File: src/rtl/fifo_sync_flags_pkg.sv
// Shared types, default sizing and helpers for the synchronous flag FIFO.
package fifo_sync_flags_pkg;

  localparam int DATA_WIDTH     = 8;
  localparam int DEF_FIFO_DEPTH = 16;
  localparam int DEF_AF_LEVEL   = DEF_FIFO_DEPTH - 2;
  localparam int DEF_AE_LEVEL   = 2;

  typedef enum logic {FIFO_STD, FIFO_FWFT} fifo_mode_e;

  // Fill-level width: one extra bit so that count == depth is representable.
  function automatic int cnt_w(input int depth);
    return $clog2(depth) + 1;
  endfunction

endpackage

File: src/rtl/fifo_sync_flags_if.sv
// Producer/consumer handshake bundle for the flag FIFO; slave is the FIFO side.
interface fifo_sync_flags_if #(
  parameter int DATA_WIDTH = fifo_sync_flags_pkg::DATA_WIDTH,
  parameter int DEPTH      = fifo_sync_flags_pkg::DEF_FIFO_DEPTH
);
  import fifo_sync_flags_pkg::*;

  logic                      Wr_enable;
  logic [DATA_WIDTH-1:0]     data_in;
  logic                      Read_enable;
  logic [DATA_WIDTH-1:0]     data_out;
  logic                      full;
  logic                      empty;
  logic                      almost_full;
  logic                      almost_empty;
  logic [cnt_w(DEPTH)-1:0]   count;
  logic                      overflow;
  logic                      underflow;

  modport master (
    output Wr_enable, data_in, Read_enable,
    input  data_out, full, empty, almost_full, almost_empty, count, overflow, underflow
  );

  modport slave (
    input  Wr_enable, data_in, Read_enable,
    output data_out, full, empty, almost_full, almost_empty, count, overflow, underflow
  );

endinterface

File: src/rtl/fifo_sync_flags_ram.sv
// DEPTH x DATA_WIDTH storage: synchronous write, asynchronous read.
module fifo_sync_flags_ram #(
  parameter int DATA_WIDTH = 8,
  parameter int DEPTH      = 16,
  parameter int AW         = $clog2(DEPTH)
) (
  input  logic                  clk,
  input  logic                  wr_en,
  input  logic [AW-1:0]         wr_addr,
  input  logic [DATA_WIDTH-1:0] wr_data,
  input  logic [AW-1:0]         rd_addr,
  output logic [DATA_WIDTH-1:0] rd_data
);

  logic [DATA_WIDTH-1:0] mem [DEPTH];

  always_ff @(posedge clk) begin
    if (wr_en) begin
      mem[wr_addr] <= wr_data;
    end
  end

  assign rd_data = mem[rd_addr];

endmodule

File: src/rtl/fifo_sync_flags.sv
// Single-clock FIFO with registered fill count, threshold flags, error pulses
// and selectable registered / first-word-fall-through read.
module fifo_sync_flags
  import fifo_sync_flags_pkg::*;
#(
  parameter int         DATA_WIDTH = fifo_sync_flags_pkg::DATA_WIDTH,
  parameter int         DEPTH      = DEF_FIFO_DEPTH,
  parameter int         AF_LEVEL   = DEPTH - 2,
  parameter int         AE_LEVEL   = DEF_AE_LEVEL,
  parameter fifo_mode_e MODE       = FIFO_STD
) (
  input  logic             clk,
  input  logic             reset,
  fifo_sync_flags_if.slave bus
);

  localparam int AW = $clog2(DEPTH);
  localparam int CW = cnt_w(DEPTH);
  localparam logic [CW-1:0] DEPTH_C = CW'(DEPTH);
  localparam logic [CW-1:0] AF_C    = CW'(AF_LEVEL);
  localparam logic [CW-1:0] AE_C    = CW'(AE_LEVEL);

  if (DEPTH < 4 || (DEPTH & (DEPTH - 1)) != 0) begin : g_bad_depth
    $error("fifo_sync_flags: DEPTH must be a power of two and at least 4");
  end
  if (!(AE_LEVEL > 0 && AE_LEVEL < AF_LEVEL && AF_LEVEL < DEPTH)) begin : g_bad_levels
    $error("fifo_sync_flags: need 0 < AE_LEVEL < AF_LEVEL < DEPTH");
  end

  logic [AW-1:0]         wr_ptr_reg;
  logic [AW-1:0]         rd_ptr_reg;
  logic [CW-1:0]         count_reg;
  logic [CW-1:0]         count_next;
  logic                  full_reg;
  logic                  empty_reg;
  logic                  af_reg;
  logic                  ae_reg;
  logic                  ovf_reg;
  logic                  unf_reg;
  logic                  wr_ok;
  logic                  rd_ok;
  logic [DATA_WIDTH-1:0] rd_data;

  // Acceptance uses registered flags only, so a write at full is dropped even
  // when a read pops in the same cycle.
  assign wr_ok = bus.Wr_enable   & ~full_reg;
  assign rd_ok = bus.Read_enable & ~empty_reg;

  always_comb begin
    count_next = count_reg;
    case ({wr_ok, rd_ok})
      2'b10:   count_next = count_reg + 1'b1;
      2'b01:   count_next = count_reg - 1'b1;
      default: count_next = count_reg;
    endcase
  end

  always_ff @(posedge clk or posedge reset) begin
    if (reset) begin
      wr_ptr_reg <= '0;
      rd_ptr_reg <= '0;
      count_reg  <= '0;
      full_reg   <= 1'b0;
      empty_reg  <= 1'b1;
      af_reg     <= 1'b0;
      ae_reg     <= 1'b1;
      ovf_reg    <= 1'b0;
      unf_reg    <= 1'b0;
    end else begin
      if (wr_ok) begin
        wr_ptr_reg <= wr_ptr_reg + 1'b1;
      end
      if (rd_ok) begin
        rd_ptr_reg <= rd_ptr_reg + 1'b1;
      end
      count_reg <= count_next;
      full_reg  <= (count_next == DEPTH_C);
      empty_reg <= (count_next == '0);
      af_reg    <= (count_next >= AF_C);
      ae_reg    <= (count_next <= AE_C);
      ovf_reg   <= bus.Wr_enable   & full_reg;
      unf_reg   <= bus.Read_enable & empty_reg;
    end
  end

  fifo_sync_flags_ram #(
    .DATA_WIDTH (DATA_WIDTH),
    .DEPTH      (DEPTH),
    .AW         (AW)
  ) u_ram (
    .clk     (clk),
    .wr_en   (wr_ok),
    .wr_addr (wr_ptr_reg),
    .wr_data (bus.data_in),
    .rd_addr (rd_ptr_reg),
    .rd_data (rd_data)
  );

  if (MODE == FIFO_STD) begin : g_std
    logic [DATA_WIDTH-1:0] dout_reg;

    // Holds the last popped word, including across underflow.
    always_ff @(posedge clk or posedge reset) begin
      if (reset) begin
        dout_reg <= '0;
      end else if (rd_ok) begin
        dout_reg <= rd_data;
      end
    end
    assign bus.data_out = dout_reg;
  end else begin : g_fwft
    assign bus.data_out = empty_reg ? '0 : rd_data;
  end

  assign bus.count        = count_reg;
  assign bus.full         = full_reg;
  assign bus.empty        = empty_reg;
  assign bus.almost_full  = af_reg;
  assign bus.almost_empty = ae_reg;
  assign bus.overflow     = ovf_reg;
  assign bus.underflow    = unf_reg;

endmodule

File: src/flat_wrapper.sv
// flat-port wrapper written by rule: the top's interface ports become plain ports
module fifo_sync_flags_flat import fifo_sync_flags_pkg::*;
#(
  parameter int         DATA_WIDTH = fifo_sync_flags_pkg::DATA_WIDTH,
  parameter int         DEPTH      = DEF_FIFO_DEPTH,
  parameter int         AF_LEVEL   = DEPTH - 2,
  parameter int         AE_LEVEL   = DEF_AE_LEVEL,
  parameter fifo_mode_e MODE       = FIFO_STD
)
  (clk, reset, bus_Wr_enable, bus_data_in, bus_Read_enable, bus_data_out, bus_full, bus_empty, bus_almost_full, bus_almost_empty, bus_count, bus_overflow, bus_underflow);
  fifo_sync_flags_if #(.DATA_WIDTH(DATA_WIDTH), .DEPTH(DEPTH)) bus_i ();
  input  logic clk;
  input  logic reset;
  input wire logic [$bits(bus_i.Wr_enable)-1:0] bus_Wr_enable;
  input wire logic [$bits(bus_i.data_in)-1:0] bus_data_in;
  input wire logic [$bits(bus_i.Read_enable)-1:0] bus_Read_enable;
  output wire logic [$bits(bus_i.data_out)-1:0] bus_data_out;
  output wire logic [$bits(bus_i.full)-1:0] bus_full;
  output wire logic [$bits(bus_i.empty)-1:0] bus_empty;
  output wire logic [$bits(bus_i.almost_full)-1:0] bus_almost_full;
  output wire logic [$bits(bus_i.almost_empty)-1:0] bus_almost_empty;
  output wire logic [$bits(bus_i.count)-1:0] bus_count;
  output wire logic [$bits(bus_i.overflow)-1:0] bus_overflow;
  output wire logic [$bits(bus_i.underflow)-1:0] bus_underflow;
  assign bus_i.Wr_enable = bus_Wr_enable;
  assign bus_i.data_in = bus_data_in;
  assign bus_i.Read_enable = bus_Read_enable;
  assign bus_data_out = bus_i.data_out;
  assign bus_full = bus_i.full;
  assign bus_empty = bus_i.empty;
  assign bus_almost_full = bus_i.almost_full;
  assign bus_almost_empty = bus_i.almost_empty;
  assign bus_count = bus_i.count;
  assign bus_overflow = bus_i.overflow;
  assign bus_underflow = bus_i.underflow;
  fifo_sync_flags #(.DATA_WIDTH(DATA_WIDTH), .DEPTH(DEPTH), .AF_LEVEL(AF_LEVEL), .AE_LEVEL(AE_LEVEL), .MODE(MODE)) u_core (.clk(clk), .reset(reset), .bus(bus_i));
endmodule
File: config.mk
export PLATFORM = asap7
export DESIGN_NAME = fifo_sync_flags_flat
export DESIGN_NICKNAME = d
export VERILOG_FILES = /design/src/rtl/fifo_sync_flags_pkg.sv /design/src/rtl/fifo_sync_flags_if.sv /design/src/rtl/fifo_sync_flags_ram.sv /design/src/rtl/fifo_sync_flags.sv /design/src/flat_wrapper.sv
export SDC_FILE = /design/constraint.sdc
export NUM_CORES = 1
export LEC_CHECK = 0
export ABC_AREA = 1
export BUFFER_PORTS_ARGS = -buffer_cell BUFx4_ASAP7_75t_R
export CELL_PAD_IN_SITES_DETAIL_PLACEMENT = 0
export CELL_PAD_IN_SITES_GLOBAL_PLACEMENT = 1
export CORE_ASPECT_RATIO = 1.2
export CORE_MARGIN = 1
export CORE_UTILIZATION = 45
export CORNER = WC
export DETAILED_ROUTE_END_ITERATION = 7
export PLACE_DENSITY = 0.76
export SKIP_LAST_GASP = 1
export SYNTH_ARGS = -nofsm -noshare
export SYNTH_HDL_FRONTEND = slang
export SYNTH_SLANG_ARGS = --single-unit
File: constraint.sdc
# times in ps, capacitances in fF
create_clock -name clk -period 1079 [get_ports clk]
set_input_delay 107.9 -clock clk [delete_from_list [all_inputs] [get_ports clk]]
set_output_delay 107.9 -clock clk [all_outputs]
set_load 0.5 [all_outputs]
; Yosys cells after proc, flatten, opt, wreduce, memory -nomap -nowiden
; Memories as Yosys holds them, arrays and structs flattened. A register that Yosys moved wholly into a read port is not among the register bits.
; Cells that the tools add are included.
[op_classes]
addsub = 4
order_cmp = 2
eq_ne = 3
muxes = 3
n_bitwise = 6
reduce_logical = 1
[op_table]
columns = op, n
row1 = $pmux 5 s2, 1
row2 = $add 4x1->4 const B, 2
row3 = $add 5x1->5 const B, 1
row4 = $eq 5x5->1 const B, 1
row5 = $ge 5x4->1 const B, 1
row6 = $le 5x2->1 const B, 1
row7 = $logic_not 5->1, 1
row8 = $sub 5x1->5 const B, 1
row9 = $and 1x1->1, 4
row10 = $eq 2x1->1 const B, 1
row11 = $eq 2x2->1 const B, 1
row12 = $mux 1, 2
row13 = $not 1->1, 2
[word_totals]
register_bits = 19
ram_bits = 128
memories = 1
[mem_list]
columns = name, depth, word_bits, rd, rd_clocked_by_memory_dff, write_ports, line
row1 = u_core.u_ram.mem, 16, 8, 1, 1, 1, fifo_sync_flags_ram.sv:15  ; logic [DATA_WIDTH-1:0] mem [DEPTH];

; Logic depth before layout (Yosys ltp)
; Gate-level depths: netlist of the first run.
[depth]
word_depth = 5
ltp_mapped = 10

; Cells and area by module
; From an unflattened synthesis of the first run, not the netlist that was laid out.
[hier_totals]
cells_unflattened = 868
area_unflattened_um2 = 119.673
[by_module_without_submodules]
columns = mod, instances, cells_each, area_per_inst_um2
row1 = fifo_sync_flags_ram, 1, 706, 96.753
row2 = fifo_sync_flags, 1, 162, 22.920

; Worst setup path before layout of the first run
; OpenSTA, ideal clock, no wires.
[synth_path]
path_kind = register to register
start = register u_core.full_reg, in the netlist u_core.bus.full
end = register u_core.count_reg[4], in the netlist u_core.bus.count[4]
setup_time_ps = 36.9
t_arrival_ps = 446.0
t_required_ps = 1042.1
slack_ps = 596.1
path_stages_with_launch = 10
n_path_buf = 0
period_less_slack_ps = 482.9
path_cell_list = DFFASRHQNx1 AND2x6 NOR2x1 FAx1 INVx1 AO32x1 INVx1 AOI21x1 NAND2x1 NAND2x1
[synth_between]
elab_chain_cells = 4
word_cells_on_any_way = 5
classes_between = eq/ne (2) / mux (1) / bitwise (2)
[synth_rtl]
columns = item, line
row1 = start: declaration, fifo_sync_flags.sv:34  ; logic full_reg;
row2 = start signal: assignment, fifo_sync_flags.sv:77  ; full_reg <= (count_next == DEPTH_C);
row3 = $not 1->1 (*), fifo_sync_flags.sv:46  ; assign wr_ok = bus.Wr_enable & ~full_reg;
row4 = $and 1x1->1 (*), fifo_sync_flags.sv:46
row5 = $eq 2x1->1 / $eq 2x2->1 (equally long branches), fifo_sync_flags.sv:51  ; case ({wr_ok, rd_ok})
row6 = $pmux 5 s2 (*), fifo_sync_flags.sv:51
row7 = net u_core.count_next[4], fifo_sync_flags.sv:33  ; logic [CW-1:0] count_next;
row8 = end signal: assignment, fifo_sync_flags.sv:76  ; count_reg <= count_next;
row9 = end: declaration, fifo_sync_flags.sv:32  ; logic [CW-1:0] count_reg;
; Mark *: on every way through the listed nets, which the timed path passes. The rest lies on a longest branch.
; A chain may end at the register's enable or synchronous reset.

==> results of run 1 <==
## routing by layer
layer	global-route usage [%]	routed length (um)	share of wire, %	vias to the layer above
M7	0	0	0	-
M6	0	0	0	0
M1	-	-	-	2698
M2	18.3	792	36	3811
M5	3.35	98	4.4	0
M3	20.1	1200	54	294
M4	1.93	127	5.7	67
## critical path, stage by stage (launching register included)
cell and delay [ps]:
DFFASRHQNx1 164, BUFx3 93, INVx3 84, NOR2x2 66, INVx2 83, OA211x2 79, AOI21x1 23, AOI21x1 26
AOI21x1 24
## worst paths after layout
check,from,endpoint,cells after the start
setup / recovery,u_core.rd_ptr_reg[0]$_DFFE_PP0P_,u_core.bus.data_out[7]$_DFFE_PP0P_,8
hold / removal,bus_Read_enable,u_core.bus.underflow$_DFF_PP0_,2
setup reg to reg,u_core.rd_ptr_reg[0]$_DFFE_PP0P_,u_core.bus.data_out[7]$_DFFE_PP0P_,8
hold reg to reg,u_core.u_ram.mem[11][3]$_DFFE_PP_,u_core.u_ram.mem[11][3]$_DFFE_PP_,2
max in group asynchronous,reset,u_core.bus.almost_empty$_DFF_PP1_,2
min in group asynchronous,reset,u_core.bus.data_out[4]$_DFFE_PP0P_,2
## logic make-up (layout without fill, tap and decap cells)
family	Yosys count	count (layout)
xor+xnor	8	8
fa+ha+maj	1	1
simple gates	226	226
flops	155	155
buf+inv	150	151
compound gates	285	285
other cells	1	27
## Yosys cell counts (5+ instances only)
master | number | share of area (%)
OAI21x1 | 23 | 2.5
AO221x1 | 14 | 1.9
NOR2x1 | 142 | 12
XOR2x2 | 8 | 1.2
AND2x2 | 13 | 1.1
AND3x1 | 15 | 1.2
OR3x1 | 6 | 0.49
NAND2x1 | 34 | 2.8
BUFx2 | 30 | 2.0
AOI21x1 | 54 | 5.8
DFFHQNx1 | 128 | 35
AO21x1 | 176 | 14
NAND3x1 | 5 | 0.74
INVx1 | 82 | 3.3
DFFASRHQNx1 | 27 | 9.5
BUFx3 | 34 | 2.8
OA211x2 | 16 | 1.7
## stage by stage
step | cell area (um2) | setup WS (ps) | util [%] | total power, uW
final | 116 | 379 | 49.0 | 750
after global routing | 116 | 360 | 49.0 | 775
after CTS | 116 | 400 | 49.0 | 750
after detailed placement | 111 | 404 | 46.9 | 635
after global placement | 111 | 418 | 46.9 | 630
after floorplan | 109 | 596 | - | 589
## power breakdown
part / switching [uW] / internal [uW] / total [uW]
clock: 54.7 / 62.7 / 117
sequential: 51.8 / 256 / 308
combinational: 167 / 156 / 324
total: 273 / 475 / 750
## area by class of cell
class,count,share of cell area (%)
clock buffers,21,3.38
clock inverters,11,0.921
inverters,86,3.34
multi-input cells,520,44.2
flip-flops and latches,155,41.1
well taps,124,3.13
tie cells,27,1.02
repair buffers,33,2.85
==> run metrics, run 1 <==
CTS H-tree lvls=4; YS warnings=1; maximum number of pins on one net before global-route repair=35; Fin Clk Skew=8.47 ps; placed insts=about 950; Post-CTS Setup Bufs=0; maximum fanout along the worst path=34; Mapped Area=around 110 um2; clock buffer count from CTS=17; total negative slack=0 ps; outcome=complete, no violations; Mapped Cells=826; antenna fix cells=0; adder-cell share of the synthesized area=less than 1%; pwr dens=6480 nW/um2; max reg flops=between 100 and 150; RSZ-0062 raised after global routing=false; RD Place Congestion=just over 0.6; share of post-route cells with drive strength above 1=a little over an eighth; PostCTS Resize Cnt=0; hpwl dp=around 1600 um; most common cell after layout, fill and taps aside=AO21x1; gr usage total=9.04%; Multi-input gate area=about 50 um2; syn avg cell area=0.130 um2; Compound-Gate Fraction of Synth Area=about a quarter; Final nets=approximately 850; fmax=1430 MHz; Clock Latency Late Sink=about 130 ps; largest family of logic cells by synthesized area=compound AO/OA/AOI/OAI gates; Initial Utilization=between 40% and 50%; CTS sink count=155; DRC Markers=0; post-route ant nets=0; Layout area overhead=7.32%; worst hold path type=input port to flip-flop; average wire per standard cell=around 2.3 um; drt total wl=around 2200 um; chip height=18.9 um; fin cells=between 900 and 1000; row cnt=62; number of global-route vias before repair=between 6000 and 7000; actual transition at the worst max-transition pin=between 200 and 300 ps; TritonRoute pass-1 iters=4; wire length of the first global-routing pass=3470 um; Fin Hold WS=26.8 ps; Final Hold Viols=0; Cell variety after synth=29; final period utilization=between 60 and 70%; remaining global-route overflow=0; # port buffers=30; fin crit period=700 ps; Crit Path Category=flip-flop to flip-flop; CP startpoint kind=flip-flop; Via-to-Cell Ratio=approximately 7.0; Simple-Gate Fraction of Synth Area=between 10% and 20%; Fillers=around 1200; Async S/R FF share, synth=around 17%; final setup fails=0; CP endpoint kind=flip-flop; die width=about 16 um; clock-pin slew on the worst setup and hold paths=25 ps; commonest non-fill, non-tap cells in the layout=AO21x1, NOR2x1, DFFHQNx1; reg2reg setup slack=roughly 380 ps; Clk Tree Root Cell=BUFx4; clk buf depth=2; Seq cells post-synth=155; CTS tree=built; via count=6870; Final Slew Violations=0; worst endpoint data arrival time=slightly below 800 ps; Max Cap Violations=0; Lkg Pwr=approximately 1.2 uW; Die Area=just over 300 um2; xor/xnor share of the synthesized area=under 10%; Register Area=about 48 um2; Data required, critical path=1171 ps; maximum VDD drop=approximately 2 mV; register area share after synthesis=between 40 and 50%; initial DRC count=212; Rel. slew slack=~15%; Ports=31; most used flip-flop cell after synthesis=DFFHQNx1; hold_buf cts=0; core area=236 um2
No activity file was read; power rests on OpenSTA's default activity.
==> run 2, diff against run 1 <==
Clock period 1079 ps to 730 ps, I/O delays scaled along.
==> run metrics, run 2 (synthesis gave the netlist of run 1 again) <==
placed insts=947 (+0.21%); Fin Clk Skew=8.93 ps (+0.467 ps); DRC Markers=0 (unchanged); remaining global-route overflow=0 (unchanged); Crit Path Category=flip-flop to flip-flop; M3 WL=1300 um (+7.8%); CTS sink count=155 (unchanged); outcome=complete, no violations; antenna fix cells=0 (unchanged); Via-to-Cell Ratio=7.12 (+1.3%); gr usage total=9.08% (+0.034 points); M4 routed WL=103 um (-19%); chip height=18.9 um (unchanged); Int Pwr=769 uW (+62%); final setup fails=0 (unchanged); average wire per standard cell=2.30 um (+1.2%); hpwl dp=1610 um (+1.8%); Seq pwr share=38.7% (-2.4 points); maximum number of pins on one net before global-route repair=35 (unchanged); actual transition at the worst max-transition pin=267 ps (-4.37 ps); CTS tree=built; most common cell after layout, fill and taps aside=AO21x1; power share of the clock group=20.0% (+4.3 points); CTS H-tree lvls=4 (unchanged); TritonRoute pass-1 iters=4 (unchanged); die width=16.1 um (unchanged); wire length of the first global-routing pass=3480 um (+0.29%); initial DRC count=135 (-36%); fin cells=981 (+0.41%); Clock Latency Late Sink=125 ps (about the same); CP startpoint kind=flip-flop; Layout area overhead=9.58%; post-route ant nets=0 (unchanged); max reg flops=128 (unchanged); total negative slack=0 ps (unchanged); wl on M2=797 um (+0.63%); Rel. slew slack=16.4% (+1.4 points); Final Hold Viols=0 (unchanged); # port buffers=30 (unchanged); Initial Utilization=45.7% (unchanged); Post-CTS Setup Bufs=0 (unchanged); Fillers=1148 (-6.1%); commonest non-fill, non-tap cells in the layout=AO21x1, NOR2x1, DFFHQNx1; combinational power share=41.3% (-1.9 points); Die Area=306 um2 (unchanged); switch share=34.3% (-2.2 points); RSZ-0062 raised after global routing=false; pwr dens=9930 nW/um2 (+53%); Data required, critical path=843 ps (-328 ps); Final nets=857 (+0.47%); core area=236 um2 (unchanged); RD Place Congestion=0.596 (-4.1%); worst endpoint data arrival time=647 ps (-145 ps); Final Slew Violations=0 (unchanged); clock buffer count from CTS=17 (unchanged); clock-pin slew on the worst setup and hold paths=24 ps (about the same); maximum fanout along the worst path=6 (-82%); Lkg Pwr=1.21 uW (+4.9%); final period utilization=73.2% (+8.3 points); fin crit period=534 ps (-166 ps); Sw Pwr=402 uW (+47%); fmax=1870 MHz (+31%); Max Cap Violations=0 (unchanged); maximum VDD drop=2.82 mV (+40%); drt total wl=2260 um (+1.6%); via count=6987 (+1.7%); clk buf depth=2 (unchanged); Ports=31 (unchanged); Clk Tree Root Cell=BUFx4; CP endpoint kind=flip-flop; row cnt=62 (unchanged); worst hold path type=input port to flip-flop; number of global-route vias before repair=6454 (-2.1%); share of post-route cells with drive strength above 1=14.1% (+0.40 points)
[run 2: layout make-up]
cell class	count	area, um2	area share [%]
clock buffers	29	6.84	5.79
repair buffers	37	3.65	3.09
well taps	124	3.62	3.06
multi-input cells	520	51.1	43.3
inverters	86	3.86	3.27
flip-flops and latches	155	47.6	40.3
clock inverters	3	0.219	0.185
tie cells	27	1.18	1.00
[run 2: power groups by stage]
stage	Combinational (uW)	Clock, uW	Sequential (uW)
2_1_floorplan	428	0	442
3_3_place_gp	478	0	459
3_5_place_dp	482	0	460
4_1_cts	484	235	454
5_1_grt	509	241	460
6_report	484	234	453
[run 2: what timing repair did]
action                    in CTS  in global routing
resized for setup              0                  0
hold buffers                   2                  0
hold endpoints to repair       2                  0
[run 2: critical path, stage by stage, from the launching register on]
cell and delay [ps]:
DFFASRHQNx1 111, NAND2x2 57, NOR2x1 46, FAx1 74, INVx1 55, AO32x1 69
INVx1 23, AOI21x1 27, NAND2x1 36, AOI21x1 24
[run 2: stage by stage]
stage / setup WS (ps) / utilization (%) / total power, uW / instance area [um2] / hold WS (ps)
5_1_grt: 173 / 50.0 / 1210 / 118 / 4.67
4_1_cts: 192 / 50.0 / 1170 / 118 / 7.91
6_report: 196 / 50.0 / 1170 / 118 / 10.1
3_5_place_dp: 196 / 47.0 / 942 / 111 / 98.5
3_3_place_gp: 202 / 47.0 / 937 / 111 / 98.1
2_1_floorplan: 247 / - / 870 / 109 / 81.8
[run 2: metal layers]
layer	vias to the layer above	part of all wire, %	GRT usage, %
M1	2705	-	-
M2	3956	35	18.0
M3	274	57	21.3
M4	52	4.6	1.89
M5	0	2.6	2.39
M6	0	0	0
M7	-	0	0
[run 2: path summary, 6_finish.rpt]
| path | from | end | slack, ps | cells after the start |
|---|---|---|---|---|
| worst max-delay path | u_core.bus.empty$_DFF_PP1_ | u_core.bus.almost_empty$_DFF_PP1_ | 196 | 9 |
| worst max register to register | u_core.bus.empty$_DFF_PP1_ | u_core.bus.almost_empty$_DFF_PP1_ | 196 | 9 |
| max in group asynchronous | reset | u_core.bus.almost_empty$_DFF_PP1_ | 616 | 2 |
| worst min-delay path | bus_data_in[7] | u_core.u_ram.mem[12][7]$_DFFE_PP_ | 10 | 2 |
| min in group asynchronous | reset | u_core.rd_ptr_reg[3]$_DFFE_PP0P_ | 12 | 2 |
| worst min register to register | u_core.u_ram.mem[7][5]$_DFFE_PP_ | u_core.u_ram.mem[7][5]$_DFFE_PP_ | 98 | 2 |
==> run 3, diff against run 2 <==
Settings changed: PLACE_DENSITY 0.76 to 0.79.
Clock period 730 ps to 490 ps, I/O delays scaled along.
==> run metrics, run 3 (synthesis gave the netlist of run 1 again) <==
hpwl dp=1440 um (-10%); post-route ant nets=0 (unchanged); area post-placement=113 um2 (+1.7%); total negative slack=0 ps (unchanged); share of post-route cells with drive strength above 1=17.4% (+3.3 points); CTS tree=built; worst endpoint data arrival time=560 ps (-87 ps); Via-to-Cell Ratio=6.66 (-6.6%); most common cell after layout, fill and taps aside=AO21x1; Worst path slowest cell=DFFASRHQNx1; Lkg Pwr=1.22 uW (+1.1%); Hold Path Depth=3 (+1); critical path cell sequence=NAND2x2 -> BUFx5 -> XOR2x2 -> NOR2x1 -> INVx1 -> OAI21x1 -> NOR2x1 -> NAND2x1 -> OAI21x1; worst hold path type=input port to flip-flop; HP Start=bus_data_in[0]; fmax=2170 MHz (+16%); switch share=35.8% (+1.6 points); Rel. slew slack=32.7% (+16 points); maximum fanout along the worst path=21 (+15); CP max stage delay=113 ps (about the same); Int Pwr=1060 uW (+38%); outcome=complete, no violations; r2r endpoint=u_core.bus.almost_full$_DFF_PP0_; Ports=31 (unchanged); Final nets=891 (+4.0%); WHS Endpoint=u_core.u_ram.mem[8][0]$_DFFE_PP_; end-of-flow core utilization=50.3% (+0.28 points); Crit Path Category=flip-flop to flip-flop; commonest non-fill, non-tap cells in the layout=AO21x1, NOR2x1, DFFHQNx1; launching point of the worst reg2reg path=u_core.bus.empty$_DFF_PP1_; average wire per standard cell=2.02 um (-12%); PostCTS Resize Cnt=0 (unchanged); initial DRC count=104 (-23%); RSZ-0062 raised after global routing=false; Initial Utilization=45.7% (unchanged); chip height=18.9 um (unchanged); Post-Layout Inst Area=119 um2 (+0.57%); Die Area=306 um2 (unchanged); # port buffers=30 (unchanged); Post-CTS Setup Bufs=0 (unchanged); number of global-route vias before repair=6338 (-1.8%); combinational power share=44.3% (+3.0 points); Clock Latency Late Sink=125 ps (about the same); Final Slew Violations=0 (unchanged); max reg flops=128 (unchanged); CTS sink count=155 (unchanged); DRC Markers=0 (unchanged); actual transition at the worst max-transition pin=215 ps (-52.1 ps); final period utilization=94.2% (+21 points); final setup fails=0 (unchanged); Sw Pwr=592 uW (+47%); fin crit period=461 ps (-72.6 ps); via count=6755 (-3.3%); Data required, critical path=588 ps (-255 ps); clock-pin slew on the worst setup and hold paths=25 ps (about the same); TritonRoute pass-1 iters=3 (-1); clk buf depth=2 (unchanged); clock buffer count from CTS=17 (unchanged); antenna fix cells=0 (unchanged); remaining global-route overflow=0 (unchanged); RD Place Congestion=0.582 (-2.3%); wire length of the first global-routing pass=3220 um (-7.4%); pwr dens=13900 nW/um2 (+40%); Fin Clk Skew=10.1 ps (+1.18 ps); die width=16.1 um (unchanged); Layout area overhead=10.2%; row cnt=62 (unchanged); Final Hold Viols=0 (unchanged); CP startpoint kind=flip-flop; gr usage total=8.34% (-0.74 points); Clk Tree Root Cell=BUFx4; CP endpoint kind=flip-flop; power share of the clock group=15.6% (-4.4 points); maximum number of pins on one net before global-route repair=34 (-2.9%); reg2reg setup slack=29 ps (-167 ps); drt total wl=2050 um (-8.9%); R2R cell count=9 (unchanged); Max Cap Violations=0 (unchanged); Seq pwr share=40.1% (+1.4 points); core area=236 um2 (unchanged); CTS H-tree lvls=4 (unchanged); maximum VDD drop=3.92 mV (+39%)
## run 3: changes by cell type in the layout (fill, tap and decap cells not counted), sizes merged
cell | before | now
INV | 89 | 98
BUF | 66 | 91
## run 3: worst max-delay path: cells and delay by family (launching register included)
kind	cells	cell delay, ps
buffers and inverters	2	88
AOI/OAI and AO/OA	2	54
DFF	1	113
and+or+nand+nor	4	105
xor gates and xnor gates	1	73
## run 3: what timing repair did
action,4_1_cts,5_1_grt
setup endpoints to repair,0,0
endpoints found under the hold margin,123,0
hold buffers,13,0
## run 3: how the worst max path moves through the flow
| stage | start | endpoint | slack, ps | depth (start not counted) |
|---|---|---|---|---|
| finish | u_core.bus.empty$_DFF_PP1_ | u_core.bus.almost_full$_DFF_PP0_ | 29 | 9 |
| global route | u_core.bus.empty$_DFF_PP1_ | u_core.bus.almost_full$_DFF_PP0_ | 12 | 9 |
| CTS | u_core.bus.empty$_DFF_PP1_ | u_core.bus.almost_full$_DFF_PP0_ | 31 | 9 |
| detailed placement | u_core.bus.full$_DFF_PP0_ | u_core.bus.count[4]$_DFF_PP0_ | 30 | 9 |
| global placement | u_core.bus.full$_DFF_PP0_ | u_core.bus.count[4]$_DFF_PP0_ | 34 | 9 |
| floorplan | u_core.bus.full$_DFF_PP0_ | u_core.bus.count[4]$_DFF_PP0_ | 7 | 9 |
## run 3: metal layers
metal	vias up	wire [um]	global-route usage [%]
M7	-	0	0
M6	0	0	0
M5	0	38	1.91
M4	36	78	1.67
M3	201	1190	20.0
M2	3745	750	16.3
M1	2773	-	-
## run 3: power groups by stage
stage / clock (uW) / sequential (uW) / combinational [uW]
5_1_grt: 268 / 671 / 771
3_3_place_gp: 0 / 671 / 728
6_report: 258 / 661 / 731
2_1_floorplan: 0 / 658 / 638
3_5_place_dp: 0 / 671 / 732
4_1_cts: 260 / 662 / 736
## run 3: cell type report
type | instances | area [um2]
clock buffers | 20 | 3.92
clock inverters | 12 | 1.08
fillers | 1284 | 117
inverters | 86 | 3.86
multi-input cells | 520 | 51.1
flip-flops and latches | 155 | 47.6
well taps | 124 | 3.62
tie cells | 27 | 1.18
repair buffers | 71 | 6.37
## run 3: per-stage QoR
step                      power [uW]  setup slack [ps]  hold WS [ps]  instances
final                           1650              28.6          13.7       1015
after global routing            1710              11.6          10.4       1015
after CTS                       1660              30.8          11.7       1015
after detailed placement        1400              30.0          97.0        970
after global placement          1400              34.5          96.8        970
after floorplan                 1300              7.13          57.8        852
